[src/rtl/random_block_field_if.sv]
// Pixel/control bus for random_block_field: raster position and screen size in,
// registered colour, slot occupancy and drop counter out.
interface random_block_field_if #(
    parameter int N_BLOCKS = 4
) ();
    logic                move_tick;
    logic                disp_active;
    logic [10:0]         xpos;
    logic [10:0]         ypos;
    logic [10:0]         h_resolution;
    logic [10:0]         v_resolution;
    logic [3:0]          R;
    logic [3:0]          G;
    logic [3:0]          B;
    logic [N_BLOCKS-1:0] active;
    logic [7:0]          drop_count;

    modport master (
        output move_tick, disp_active, xpos, ypos, h_resolution, v_resolution,
        input  R, G, B, active, drop_count
    );

    modport slave (
        input  move_tick, disp_active, xpos, ypos, h_resolution, v_resolution,
        output R, G, B, active, drop_count
    );
endinterface

[src/rtl/random_block_field.sv]
// Blocks spawned at LFSR-chosen rows on the right edge scroll left on move_tick and are
// drawn into a registered RGB stream. Define RANDOM_BLOCK_COLOR_EN for per-block random colours.
module random_block_field #(
    parameter int          N_BLOCKS    = 4,
    parameter int          BLOCK_SIZE  = 10,
    parameter int          STEP        = 3,
    parameter int          SPAWN_TICKS = 16,
    parameter logic [15:0] LFSR_SEED   = 16'hACE1
) (
    input logic                 clock,
    input logic                 reset_n,
    random_block_field_if.slave bus
);

    localparam int               CNT_W    = (SPAWN_TICKS > 1) ? $clog2(SPAWN_TICKS) : 1;
    localparam int               IDX_W    = (N_BLOCKS > 1) ? $clog2(N_BLOCKS) : 1;
    localparam logic [CNT_W-1:0] CNT_LAST = CNT_W'(SPAWN_TICKS - 1);
    localparam logic [10:0]      SIZE_11  = 11'(BLOCK_SIZE);
    localparam logic [11:0]      SIZE_12  = 12'(BLOCK_SIZE);
    localparam logic [10:0]      STEP_11  = 11'(STEP);
    localparam logic [10:0]      MOVE_MIN = 11'(BLOCK_SIZE + STEP);

    typedef enum logic {
        S_IDLE   = 1'b0,
        S_ACTIVE = 1'b1
    } slot_state_e;

    slot_state_e         state_q [N_BLOCKS];
    slot_state_e         state_d [N_BLOCKS];
    logic [10:0]         x_q     [N_BLOCKS];
    logic [10:0]         x_d     [N_BLOCKS];
    logic [10:0]         y_q     [N_BLOCKS];
    logic [10:0]         y_d     [N_BLOCKS];
`ifdef RANDOM_BLOCK_COLOR_EN
    logic [11:0]         col_q   [N_BLOCKS];
    logic [11:0]         col_d   [N_BLOCKS];
    logic [11:0]         spawn_col;
`endif
    logic [15:0]         lfsr_q, lfsr_d;
    logic [CNT_W-1:0]    cnt_q, cnt_d;
    logic                pend_q, pend_d;
    logic [7:0]          drop_q, drop_d;
    logic [3:0]          r_q, g_q, b_q;
    logic [3:0]          r_d, g_d, b_d;
    logic [10:0]         cand;
    logic                cand_ok;
    logic                spawn_req;
    logic                spawn_try;
    logic                free_found;
    logic [IDX_W-1:0]    free_idx;
    logic                hit;
    logic [11:0]         hit_col;
    logic [N_BLOCKS-1:0] act_vec;

    function automatic logic [7:0] sat_inc8(input logic [7:0] v);
        return (v == 8'hFF) ? v : v + 8'd1;
    endfunction

    function automatic logic [15:0] lfsr_step(input logic [15:0] v);
        return {v[14:0], v[15] ^ v[13] ^ v[12] ^ v[10]};
    endfunction

    // Spawn scheduling: tick counter, candidate qualification, retry flag, free-slot search
    always_comb begin
        lfsr_d    = lfsr_step(lfsr_q);
        cand      = lfsr_q[10:0];
        cand_ok   = (cand >= SIZE_11) && (cand < bus.v_resolution);
        spawn_req = bus.move_tick && (cnt_q == CNT_LAST);
        spawn_try = spawn_req || (pend_q && bus.move_tick);

        cnt_d = cnt_q;
        if (bus.move_tick) begin
            cnt_d = (cnt_q == CNT_LAST) ? '0 : cnt_q + 1'b1;
        end

        pend_d = spawn_try ? !cand_ok : pend_q;

        free_found = 1'b0;
        free_idx   = '0;
        for (int k = 0; k < N_BLOCKS; k++) begin
            if (!free_found && state_q[k] == S_IDLE) begin
                free_found = 1'b1;
                free_idx   = IDX_W'(k);
            end
        end

        drop_d = (spawn_try && cand_ok && !free_found) ? sat_inc8(drop_q) : drop_q;

`ifdef RANDOM_BLOCK_COLOR_EN
        spawn_col = {lfsr_q[15:12], lfsr_q[11:8], lfsr_q[3:0]};
        if (spawn_col == 12'h000) begin
            spawn_col = 12'hF00;
        end
`endif
    end

    // Slot FSM next state: an IDLE slot can only spawn, so it never moves in its spawn cycle,
    // and a slot leaving this cycle is still ACTIVE in state_q, so it is not picked as free.
    always_comb begin
        for (int k = 0; k < N_BLOCKS; k++) begin
            state_d[k] = state_q[k];
            x_d[k]     = x_q[k];
            y_d[k]     = y_q[k];
`ifdef RANDOM_BLOCK_COLOR_EN
            col_d[k]   = col_q[k];
`endif
            if (state_q[k] == S_ACTIVE) begin
                if (bus.move_tick) begin
                    if (x_q[k] >= MOVE_MIN) begin
                        x_d[k] = x_q[k] - STEP_11;
                    end else begin
                        state_d[k] = S_IDLE;
                    end
                end
            end else if (spawn_try && cand_ok && free_found && (free_idx == IDX_W'(k))) begin
                state_d[k] = S_ACTIVE;
                x_d[k]     = bus.h_resolution - 11'd1;
                y_d[k]     = cand;
`ifdef RANDOM_BLOCK_COLOR_EN
                col_d[k]   = spawn_col;
`endif
            end
        end
    end

    // Pixel hit: compare with BLOCK_SIZE added on the pixel side so nothing underflows
    always_comb begin
        hit     = 1'b0;
        hit_col = 12'hF00;
        for (int k = 0; k < N_BLOCKS; k++) begin
            if (!hit && state_q[k] == S_ACTIVE
                && (({1'b0, bus.xpos} + SIZE_12) > {1'b0, x_q[k]}) && (bus.xpos < x_q[k])
                && (({1'b0, bus.ypos} + SIZE_12) > {1'b0, y_q[k]}) && (bus.ypos < y_q[k])) begin
                hit = 1'b1;
`ifdef RANDOM_BLOCK_COLOR_EN
                hit_col = col_q[k];
`endif
            end
        end
        r_d = 4'h0;
        g_d = 4'h0;
        b_d = 4'h0;
        if (hit && bus.disp_active) begin
            {r_d, g_d, b_d} = hit_col;
        end
    end

    always_comb begin
        for (int k = 0; k < N_BLOCKS; k++) begin
            act_vec[k] = (state_q[k] == S_ACTIVE);
        end
    end

    always_ff @(posedge clock or negedge reset_n) begin
        if (!reset_n) begin
            for (int k = 0; k < N_BLOCKS; k++) begin
                state_q[k] <= S_IDLE;
                x_q[k]     <= '0;
                y_q[k]     <= '0;
`ifdef RANDOM_BLOCK_COLOR_EN
                col_q[k]   <= '0;
`endif
            end
            lfsr_q <= LFSR_SEED;
            cnt_q  <= '0;
            pend_q <= 1'b0;
            drop_q <= '0;
            r_q    <= '0;
            g_q    <= '0;
            b_q    <= '0;
        end else begin
            for (int k = 0; k < N_BLOCKS; k++) begin
                state_q[k] <= state_d[k];
                x_q[k]     <= x_d[k];
                y_q[k]     <= y_d[k];
`ifdef RANDOM_BLOCK_COLOR_EN
                col_q[k]   <= col_d[k];
`endif
            end
            lfsr_q <= lfsr_d;
            cnt_q  <= cnt_d;
            pend_q <= pend_d;
            drop_q <= drop_d;
            r_q    <= r_d;
            g_q    <= g_d;
            b_q    <= b_d;
        end
    end

    assign bus.R          = r_q;
    assign bus.G          = g_q;
    assign bus.B          = b_q;
    assign bus.active     = act_vec;
    assign bus.drop_count = drop_q;

endmodule

[src/flat_wrapper.sv]
// flat-port wrapper written by rule: the top's interface ports become plain ports
module random_block_field_flat 
#(
    parameter int          N_BLOCKS    = 4,
    parameter int          BLOCK_SIZE  = 10,
    parameter int          STEP        = 3,
    parameter int          SPAWN_TICKS = 16,
    parameter logic [15:0] LFSR_SEED   = 16'hACE1
)
  (clock, reset_n, bus_move_tick, bus_disp_active, bus_xpos, bus_ypos, bus_h_resolution, bus_v_resolution, bus_R, bus_G, bus_B, bus_active, bus_drop_count);
  random_block_field_if #(.N_BLOCKS(N_BLOCKS)) bus_i ();
  input logic clock;
  input logic reset_n;
  input wire logic [$bits(bus_i.move_tick)-1:0] bus_move_tick;
  input wire logic [$bits(bus_i.disp_active)-1:0] bus_disp_active;
  input wire logic [$bits(bus_i.xpos)-1:0] bus_xpos;
  input wire logic [$bits(bus_i.ypos)-1:0] bus_ypos;
  input wire logic [$bits(bus_i.h_resolution)-1:0] bus_h_resolution;
  input wire logic [$bits(bus_i.v_resolution)-1:0] bus_v_resolution;
  output wire logic [$bits(bus_i.R)-1:0] bus_R;
  output wire logic [$bits(bus_i.G)-1:0] bus_G;
  output wire logic [$bits(bus_i.B)-1:0] bus_B;
  output wire logic [$bits(bus_i.active)-1:0] bus_active;
  output wire logic [$bits(bus_i.drop_count)-1:0] bus_drop_count;
  assign bus_i.move_tick = bus_move_tick;
  assign bus_i.disp_active = bus_disp_active;
  assign bus_i.xpos = bus_xpos;
  assign bus_i.ypos = bus_ypos;
  assign bus_i.h_resolution = bus_h_resolution;
  assign bus_i.v_resolution = bus_v_resolution;
  assign bus_R = bus_i.R;
  assign bus_G = bus_i.G;
  assign bus_B = bus_i.B;
  assign bus_active = bus_i.active;
  assign bus_drop_count = bus_i.drop_count;
  random_block_field #(.N_BLOCKS(N_BLOCKS), .BLOCK_SIZE(BLOCK_SIZE), .STEP(STEP), .SPAWN_TICKS(SPAWN_TICKS), .LFSR_SEED(LFSR_SEED)) u_core (.clock(clock), .reset_n(reset_n), .bus(bus_i));
endmodule
[config.mk]
export PLATFORM = ihp-sg13g2
export DESIGN_NAME = random_block_field_flat
export DESIGN_NICKNAME = d
export VERILOG_FILES = /design/src/rtl/random_block_field_if.sv /design/src/rtl/random_block_field.sv /design/src/flat_wrapper.sv
export SDC_FILE = /design/constraint.sdc
export NUM_CORES = 1
export LEC_CHECK = 0
export BUFFER_PORTS_ARGS = -buffer_cell sg13g2_buf_4
export CAP_MARGIN = 20
export CORE_MARGIN = 17
export CORE_UTILIZATION = 50
export CTS_CLUSTER_DIAMETER = 200
export CTS_CLUSTER_SIZE = 8
export DETAILED_ROUTE_END_ITERATION = 10
export PLACE_DENSITY_LB_ADDON = 0.05
export SLEW_MARGIN = 20
export SYNTH_ARGS = -nofsm -noshare
export SYNTH_HDL_FRONTEND = slang
export SYNTH_SLANG_ARGS = --single-unit
[constraint.sdc]
create_clock -name clock -period 4.55 [get_ports clock]
set_clock_uncertainty 0.1 [all_clocks]
set_input_delay 0.2275 -clock clock [delete_from_list [all_inputs] [get_ports clock]]
set_output_delay 0.2275 -clock clock [all_outputs]
set_load 0.02 [all_outputs]
==> flow_metrics.tcl, run 1 <==
set metrics [dict create \
    grt_use_total 0.116 \
    metal3_length_mm 23.9 \
    syn_inst 1512 \
    irDropWorstVdd_mv 9.15 \
    final_core_util 0.564 \
    crit_slowest_cell "nand2_1" \
    rows 50 \
    holdPathStages 3 \
    power_density_nw_per_um2 257 \
    antenna_found_initial 0 \
    cts_num_sinks 122 \
    setup_viol 0 \
    io_buffers 63 \
    worst_pin_slew_ns 0.481 \
    final_cell_mix "o21ai_1 (251), nand2_1 (148), nor2_1 (130), dfrbpq_1 (122), a21oi_1 (110)" \
    hold_path_class "primary input to flip-flop" \
    timing.final.crit_share 0.495 \
    detail-route-antenna-nets 0 \
    intPower_uw 3550 \
    num-nets-final 1625 \
    syn_area_um2 18700 \
    clock_latency_ns 0.37 \
    cts-hold-fix-buffers 4 \
    place_hpwl_mm 36.1 \
    die_y_um 227 \
    drv_fanout 1 \
    violations "max-fanout violations" \
    crit_path_start_kind "flip-flop" \
    p_sw_frac 0.326 \
    layout-drive-gt1-share 0.0841 \
    cts_setup_buffers 0 \
    synth_ff_type "dfrbpq_1" \
    n_tap_cell 0 \
    metal2_length_mm 19.8 \
    clk_pin_slew_worst_paths_ns 0.02 \
    critPathMaxFanout 8 \
    max_freq_mhz 444 \
    chipWidth_um 227 \
    initial_core_util 0.513 \
    drv_cap 0 \
    power_frac_clock 0.280 \
    status "finished with violations" \
    layout_min_cycle_time_ns 2.25 \
    rsz0062_at_grt "no" \
    numCtsBuffers 49 \
    drt_iter0_markers 631 \
    routedWlPerCell_um 28.5 \
    hold_viol 0 \
    final_common_cell "o21ai_1" \
    drtPass1Iterations 5 \
    metal4_length_mm 1.28 \
    io_pins 72 \
    holdWs_ns 0.105 \
    path_class "flip-flop to flip-flop" \
    core_um2 36400 \
    p_comb_frac 0.284 \
    yosysWarnings 1 \
    overflow 0 \
    yosysSeqAreaShare 0.320 \
    cts_resized 0 \
    grt_pass1_vias 10700 \
    max-slew-margin-rel 0.808 \
    slowest_delay_ns 0.26 \
    routabilityCongestion 0.519 \
    cts_buffer_depth 3 \
    dieArea_um2 51600 \
    worst_ep_required_time_ns 4.69 \
    root_buffer "buf_8" \
    cp.arrival_ns 2.39 \
    area_delta_synth_final_pct 9.89 \
    seq_power_share 0.436 \
    layout_setup_ws_ns 2.30 \
    grt_pass1_wl_mm 70.8 \
    synth.distinct_cells 38 \
    reg2reg_depth 13 \
    placed_cells 1522 \
    cellLeakagePower_uw 1.09 \
    ys_ff_latch 122 \
    cp_cell_sequence "a21o_1, a221oi_1, a221oi_1, o21ai_1, o21ai_1, nand3_1, nor3_2, nand2_1, buf_1, buf_1, buf_1, nand2_1, o21ai_1" \
    insertedDiodeCount 0 \
    dp_slack_ns 2.19 \
    wl_mm 45.1 \
    grt_max_degree 17 \
    cts_tree "built" \
    final_max_slew_viol_count 0 \
    finalSetupTns_ns 0 \
    end_kind "flip-flop" \
    vias 10600 \
    fin_cells 1581 \
    drc 0 \
    switchingPower_uw 1710 \
    vias_per_cell 6.72 \
    ctsHtreeMaxLevel 5 \
    syn_area_per_cell_um2 12.3 \
]
-- through the flow --
step,cell area (um2),power (uW)
2_1_floorplan,18700,3310
3_3_place_gp,18900,3730
3_5_place_dp,18900,3750
4_1_cts,20500,5230
5_1_grt,20500,5540
6_report,20500,5260
-- kinds of logic after synthesis --
group                     share of synthesized area
muxes                                       0.00972
buffers and inverters                         0.107
other                                      0.000389
AOI/OAI and AO/OA                             0.248
xor gates and xnor gates                     0.0311
and+or+nand+nor                               0.284
DFF                                           0.320
-- path summary, 6_finish.rpt --
check | startpoint | endpoint | slack [ns]
min in group asynchronous | reset_n | u_core.x_q[35] | 0.34
worst min register to register | u_core.lfsr_q[1] | u_core.lfsr_q[2] | 0.12
max in group asynchronous | reset_n | u_core.y_q[37] | 2.92
worst max register to register | u_core.lfsr_q[0] | u_core.y_q[15] | 2.30
worst min-delay path | bus_h_resolution[10] | u_core.x_q[43] | 0.11
worst max-delay path | u_core.lfsr_q[0] | u_core.y_q[15] | 2.30
-- metal layers --
metal,up-vias,track usage,share of wire
Metal1,5409,-,-
Metal4,8,0.00101,0.028
Metal3,246,0.220,0.53
Metal2,4954,0.244,0.44
Metal5,-,0.00108,0.0029
-- state kept, by name (all words and copies together) (netlist names) --
register,cells
u_core.lfsr_q,16
u_core.y_q,44
u_core.x_q,44
u_core.bus.drop_count,8
u_core.bus.active,4
u_core.bus.R,1
u_core.cnt_q,4
u_core.pend_q,1
-- power groups by stage --
stage                     Combinational (uW)  Sequential (uW)  Clock, uW
after floorplan                         1310             2000          0
after global placement                  1440             2290          0
after detailed placement                1460             2300          0
after CTS                               1470             2290       1480
after global routing                    1660             2340       1530
final                                   1500             2290       1470
-- critical path: cells and delay by family, from the launching register on --
kind	cells	cell delay, ns
simple gates	4	0.71
compound gates	6	0.55
buf+inv	3	0.51
flops	1	0.25
-- cells in the mapped netlist (23+ instances only) --
library cell    n  area [um2]
a21oi_1       110         998
a221oi_1       36         523
a21o_1         23         292
nand2_1       148        1070
nand2b_1       46         417
nand3_1        71         644
and2_1         23         209
buf_1         112         813
nor2b_1        39         354
buf_2          34         308
inv_1          95         517
o21ai_1       251        2280
nor3_1         48         435
a22oi_1        47         510
dfrbpq_1      122        5980
nor2_1        130         943
-- layout make-up --
class	instances	area [um2]
Inverter	95	517
Tie cell	8	58.1
Multi-Input combinational cell	1130	10700
Clock inverter	6	32.7
Clock buffer	49	1500
Timing Repair Buffer	171	1730
Sequential cell	122	5980
Fill cell	2142	15900
No activity file was read; power rests on OpenSTA's default activity.
==> inputs of run 2 (changes only) <==
==> constraint.sdc (replaced) <==
create_clock -name clock -period 2.1 [get_ports clock]
set_clock_uncertainty 0.1 [all_clocks]
set_input_delay 0.105 -clock clock [delete_from_list [all_inputs] [get_ports clock]]
set_output_delay 0.105 -clock clock [all_outputs]
set_load 0.02 [all_outputs]
==> flow_metrics.tcl, run 2 (synthesis gave the netlist of run 1 again) <==
set metrics [dict create \
    n_tap_cell 0 \
    detail-route-antenna-nets 0 \
    irDropWorstVdd_mv 17.8 \
    worst_pin_slew_ns 0.394 \
    io_pins 72 \
    holdPathStages 4 \
    antenna_found_initial 0 \
    area_delta_synth_final_pct 12.4 \
    hold_viol 0 \
    ctsHtreeMaxLevel 5 \
    grt_use_total 0.116 \
    overflow 0 \
    layout_min_cycle_time_ns 1.98 \
    max-slew-margin-rel 0.843 \
    fill_cells 2128 \
    drv_fanout 1 \
    worst_ep_required_time_ns 2.23 \
    critPathMaxFanout 5 \
    chipWidth_um 227 \
    place_hpwl_mm 36.6 \
    timing.final.crit_share 0.942 \
    num-nets-final 1676 \
    routedWlPerCell_um 28.1 \
    total_power_uw 11400 \
    cellLeakagePower_uw 1.07 \
    status "finished with violations" \
    cts_tree "built" \
    placed_cells 1564 \
    setup_viol 0 \
    wl_mm 45.8 \
    metal3_length_mm 23.9 \
    violations "max-fanout violations" \
    metal4_length_mm 1.43 \
    grt_pass1_wl_mm 70.5 \
    max_freq_mhz 506 \
    grt_pass1_vias 10600 \
    top_regs "u_core.x_q (44), u_core.y_q (44), u_core.lfsr_q (16)" \
    cts_buffer_depth 3 \
    drtPass1Iterations 5 \
    area.sequential_um2 5980 \
    crit_path_start_kind "flip-flop" \
    clk_pin_slew_worst_paths_ns 0.02 \
    insertedDiodeCount 0 \
    io_buffers 63 \
    grt_max_degree 17 \
    path_class "flip-flop to flip-flop" \
    vias 10900 \
    cp.arrival_ns 2.11 \
    clock_latency_ns 0.37 \
    fin_cells 1632 \
    layout-drive-gt1-share 0.0987 \
    cts_num_sinks 122 \
    multiInputGateArea_um2 10700 \
    metal2_length_mm 20.5 \
    final_common_cell "o21ai_1" \
    power_density_nw_per_um2 546 \
    rows 50 \
    drt_iter0_markers 583 \
    initial_core_util 0.513 \
    reg2reg_depth 11 \
    drc 0 \
    final_cell_mix "o21ai_1 (251), nand2_1 (146), buf_1 (136), nor2_1 (130), dfrbpq_1 (121)" \
    drv_cap 0 \
    end_kind "flip-flop" \
    hold_path_class "primary input to flip-flop" \
    root_buffer "buf_8" \
    vias_per_cell 6.65 \
    die_y_um 227 \
    final_max_slew_viol_count 0 \
    numCtsBuffers 49 \
    dieArea_um2 51600 \
    core_um2 36400 \
    routabilityCongestion 0.518 \
]
[run 2: changes by cell type in the layout (fill, tap and decap cells not counted), moves of 2 or more]
cell           before  now
inv_2               0    3
buf_4              63   66
nand2_2             5    7
inv_1             101   98
dlygate4sd3_1       4    6
buf_2               0   14
buf_1             104  136
nand2_1           148  146
[run 2: worst max-delay path, cell delays in order (launching register included)]
cell and delay, ns:
dfrbpq_1 0.20, nor2b_1 0.27, nor3_1 0.10, a21oi_1 0.08, and4_1 0.18, a21o_1 0.11, o21ai_1 0.12, a21oi_1 0.16
o21ai_1 0.09, a221oi_1 0.20, a221oi_1 0.13, o21ai_1 0.10
[run 2: layer usage]
layer   share of wire  global-route usage  up-vias
Metal5        0.00015                   0        -
Metal1              -                   -     5522
Metal3           0.52               0.219      247
Metal2           0.45               0.247     5088
Metal4          0.031             0.00101        2
[run 2: final timing paths]
| kind | from | end | slack (ns) |
|---|---|---|---|
| max in group asynchronous | reset_n | u_core.y_q[15] | 1.03 |
| worst max-delay path | u_core.x_q[26] | u_core.bus.R[2] | 0.12 |
| worst min-delay path | bus_h_resolution[3] | u_core.x_q[3] | 0.06 |
| worst min register to register | u_core.lfsr_q[14] | u_core.lfsr_q[15] | 0.12 |
| worst max register to register | u_core.x_q[26] | u_core.bus.R[2] | 0.12 |
| min in group asynchronous | reset_n | u_core.x_q[34] | 0.23 |
[run 2: metrics by stage]
stage	setup slack, ns	setup TNS [ns]	util	area, um2	hold WS [ns]
after CTS	0.0248	0	0.574	20900	0.0418
final	0.122	0	0.577	21000	0.0569
after detailed placement	0.0276	0	0.529	19200	0.113
after global placement	0.0731	0	0.529	19200	0.108
after floorplan	0.451	0	-	18700	0.0911
after global routing	-0.0147	-0.0163	0.577	21000	0.0699
[run 2: where the power goes]
group	total, uW	switching [uW]	internal, uW
clock	3190	923	2260
sequential	4920	774	4150
combinational	3340	2020	1320
[run 2: layout make-up]
cell class,count,share of cell area
Multi-Input combinational cell,1130,0.511
Sequential cell,122,0.285
Timing Repair Buffer,222,0.103
Clock buffer,49,0.0717
Inverter,95,0.0249
Tie cell,8,0.00277
Clock inverter,6,0.00156
[run 2: repair_timing]
action | in CTS | in global routing
hold buffers | 6 | 0
setup endpoints to repair | 0 | 40
endpoints found under the hold margin | 12 | 0
setup buffers | 0 | 8
gates resized for setup | 0 | 14
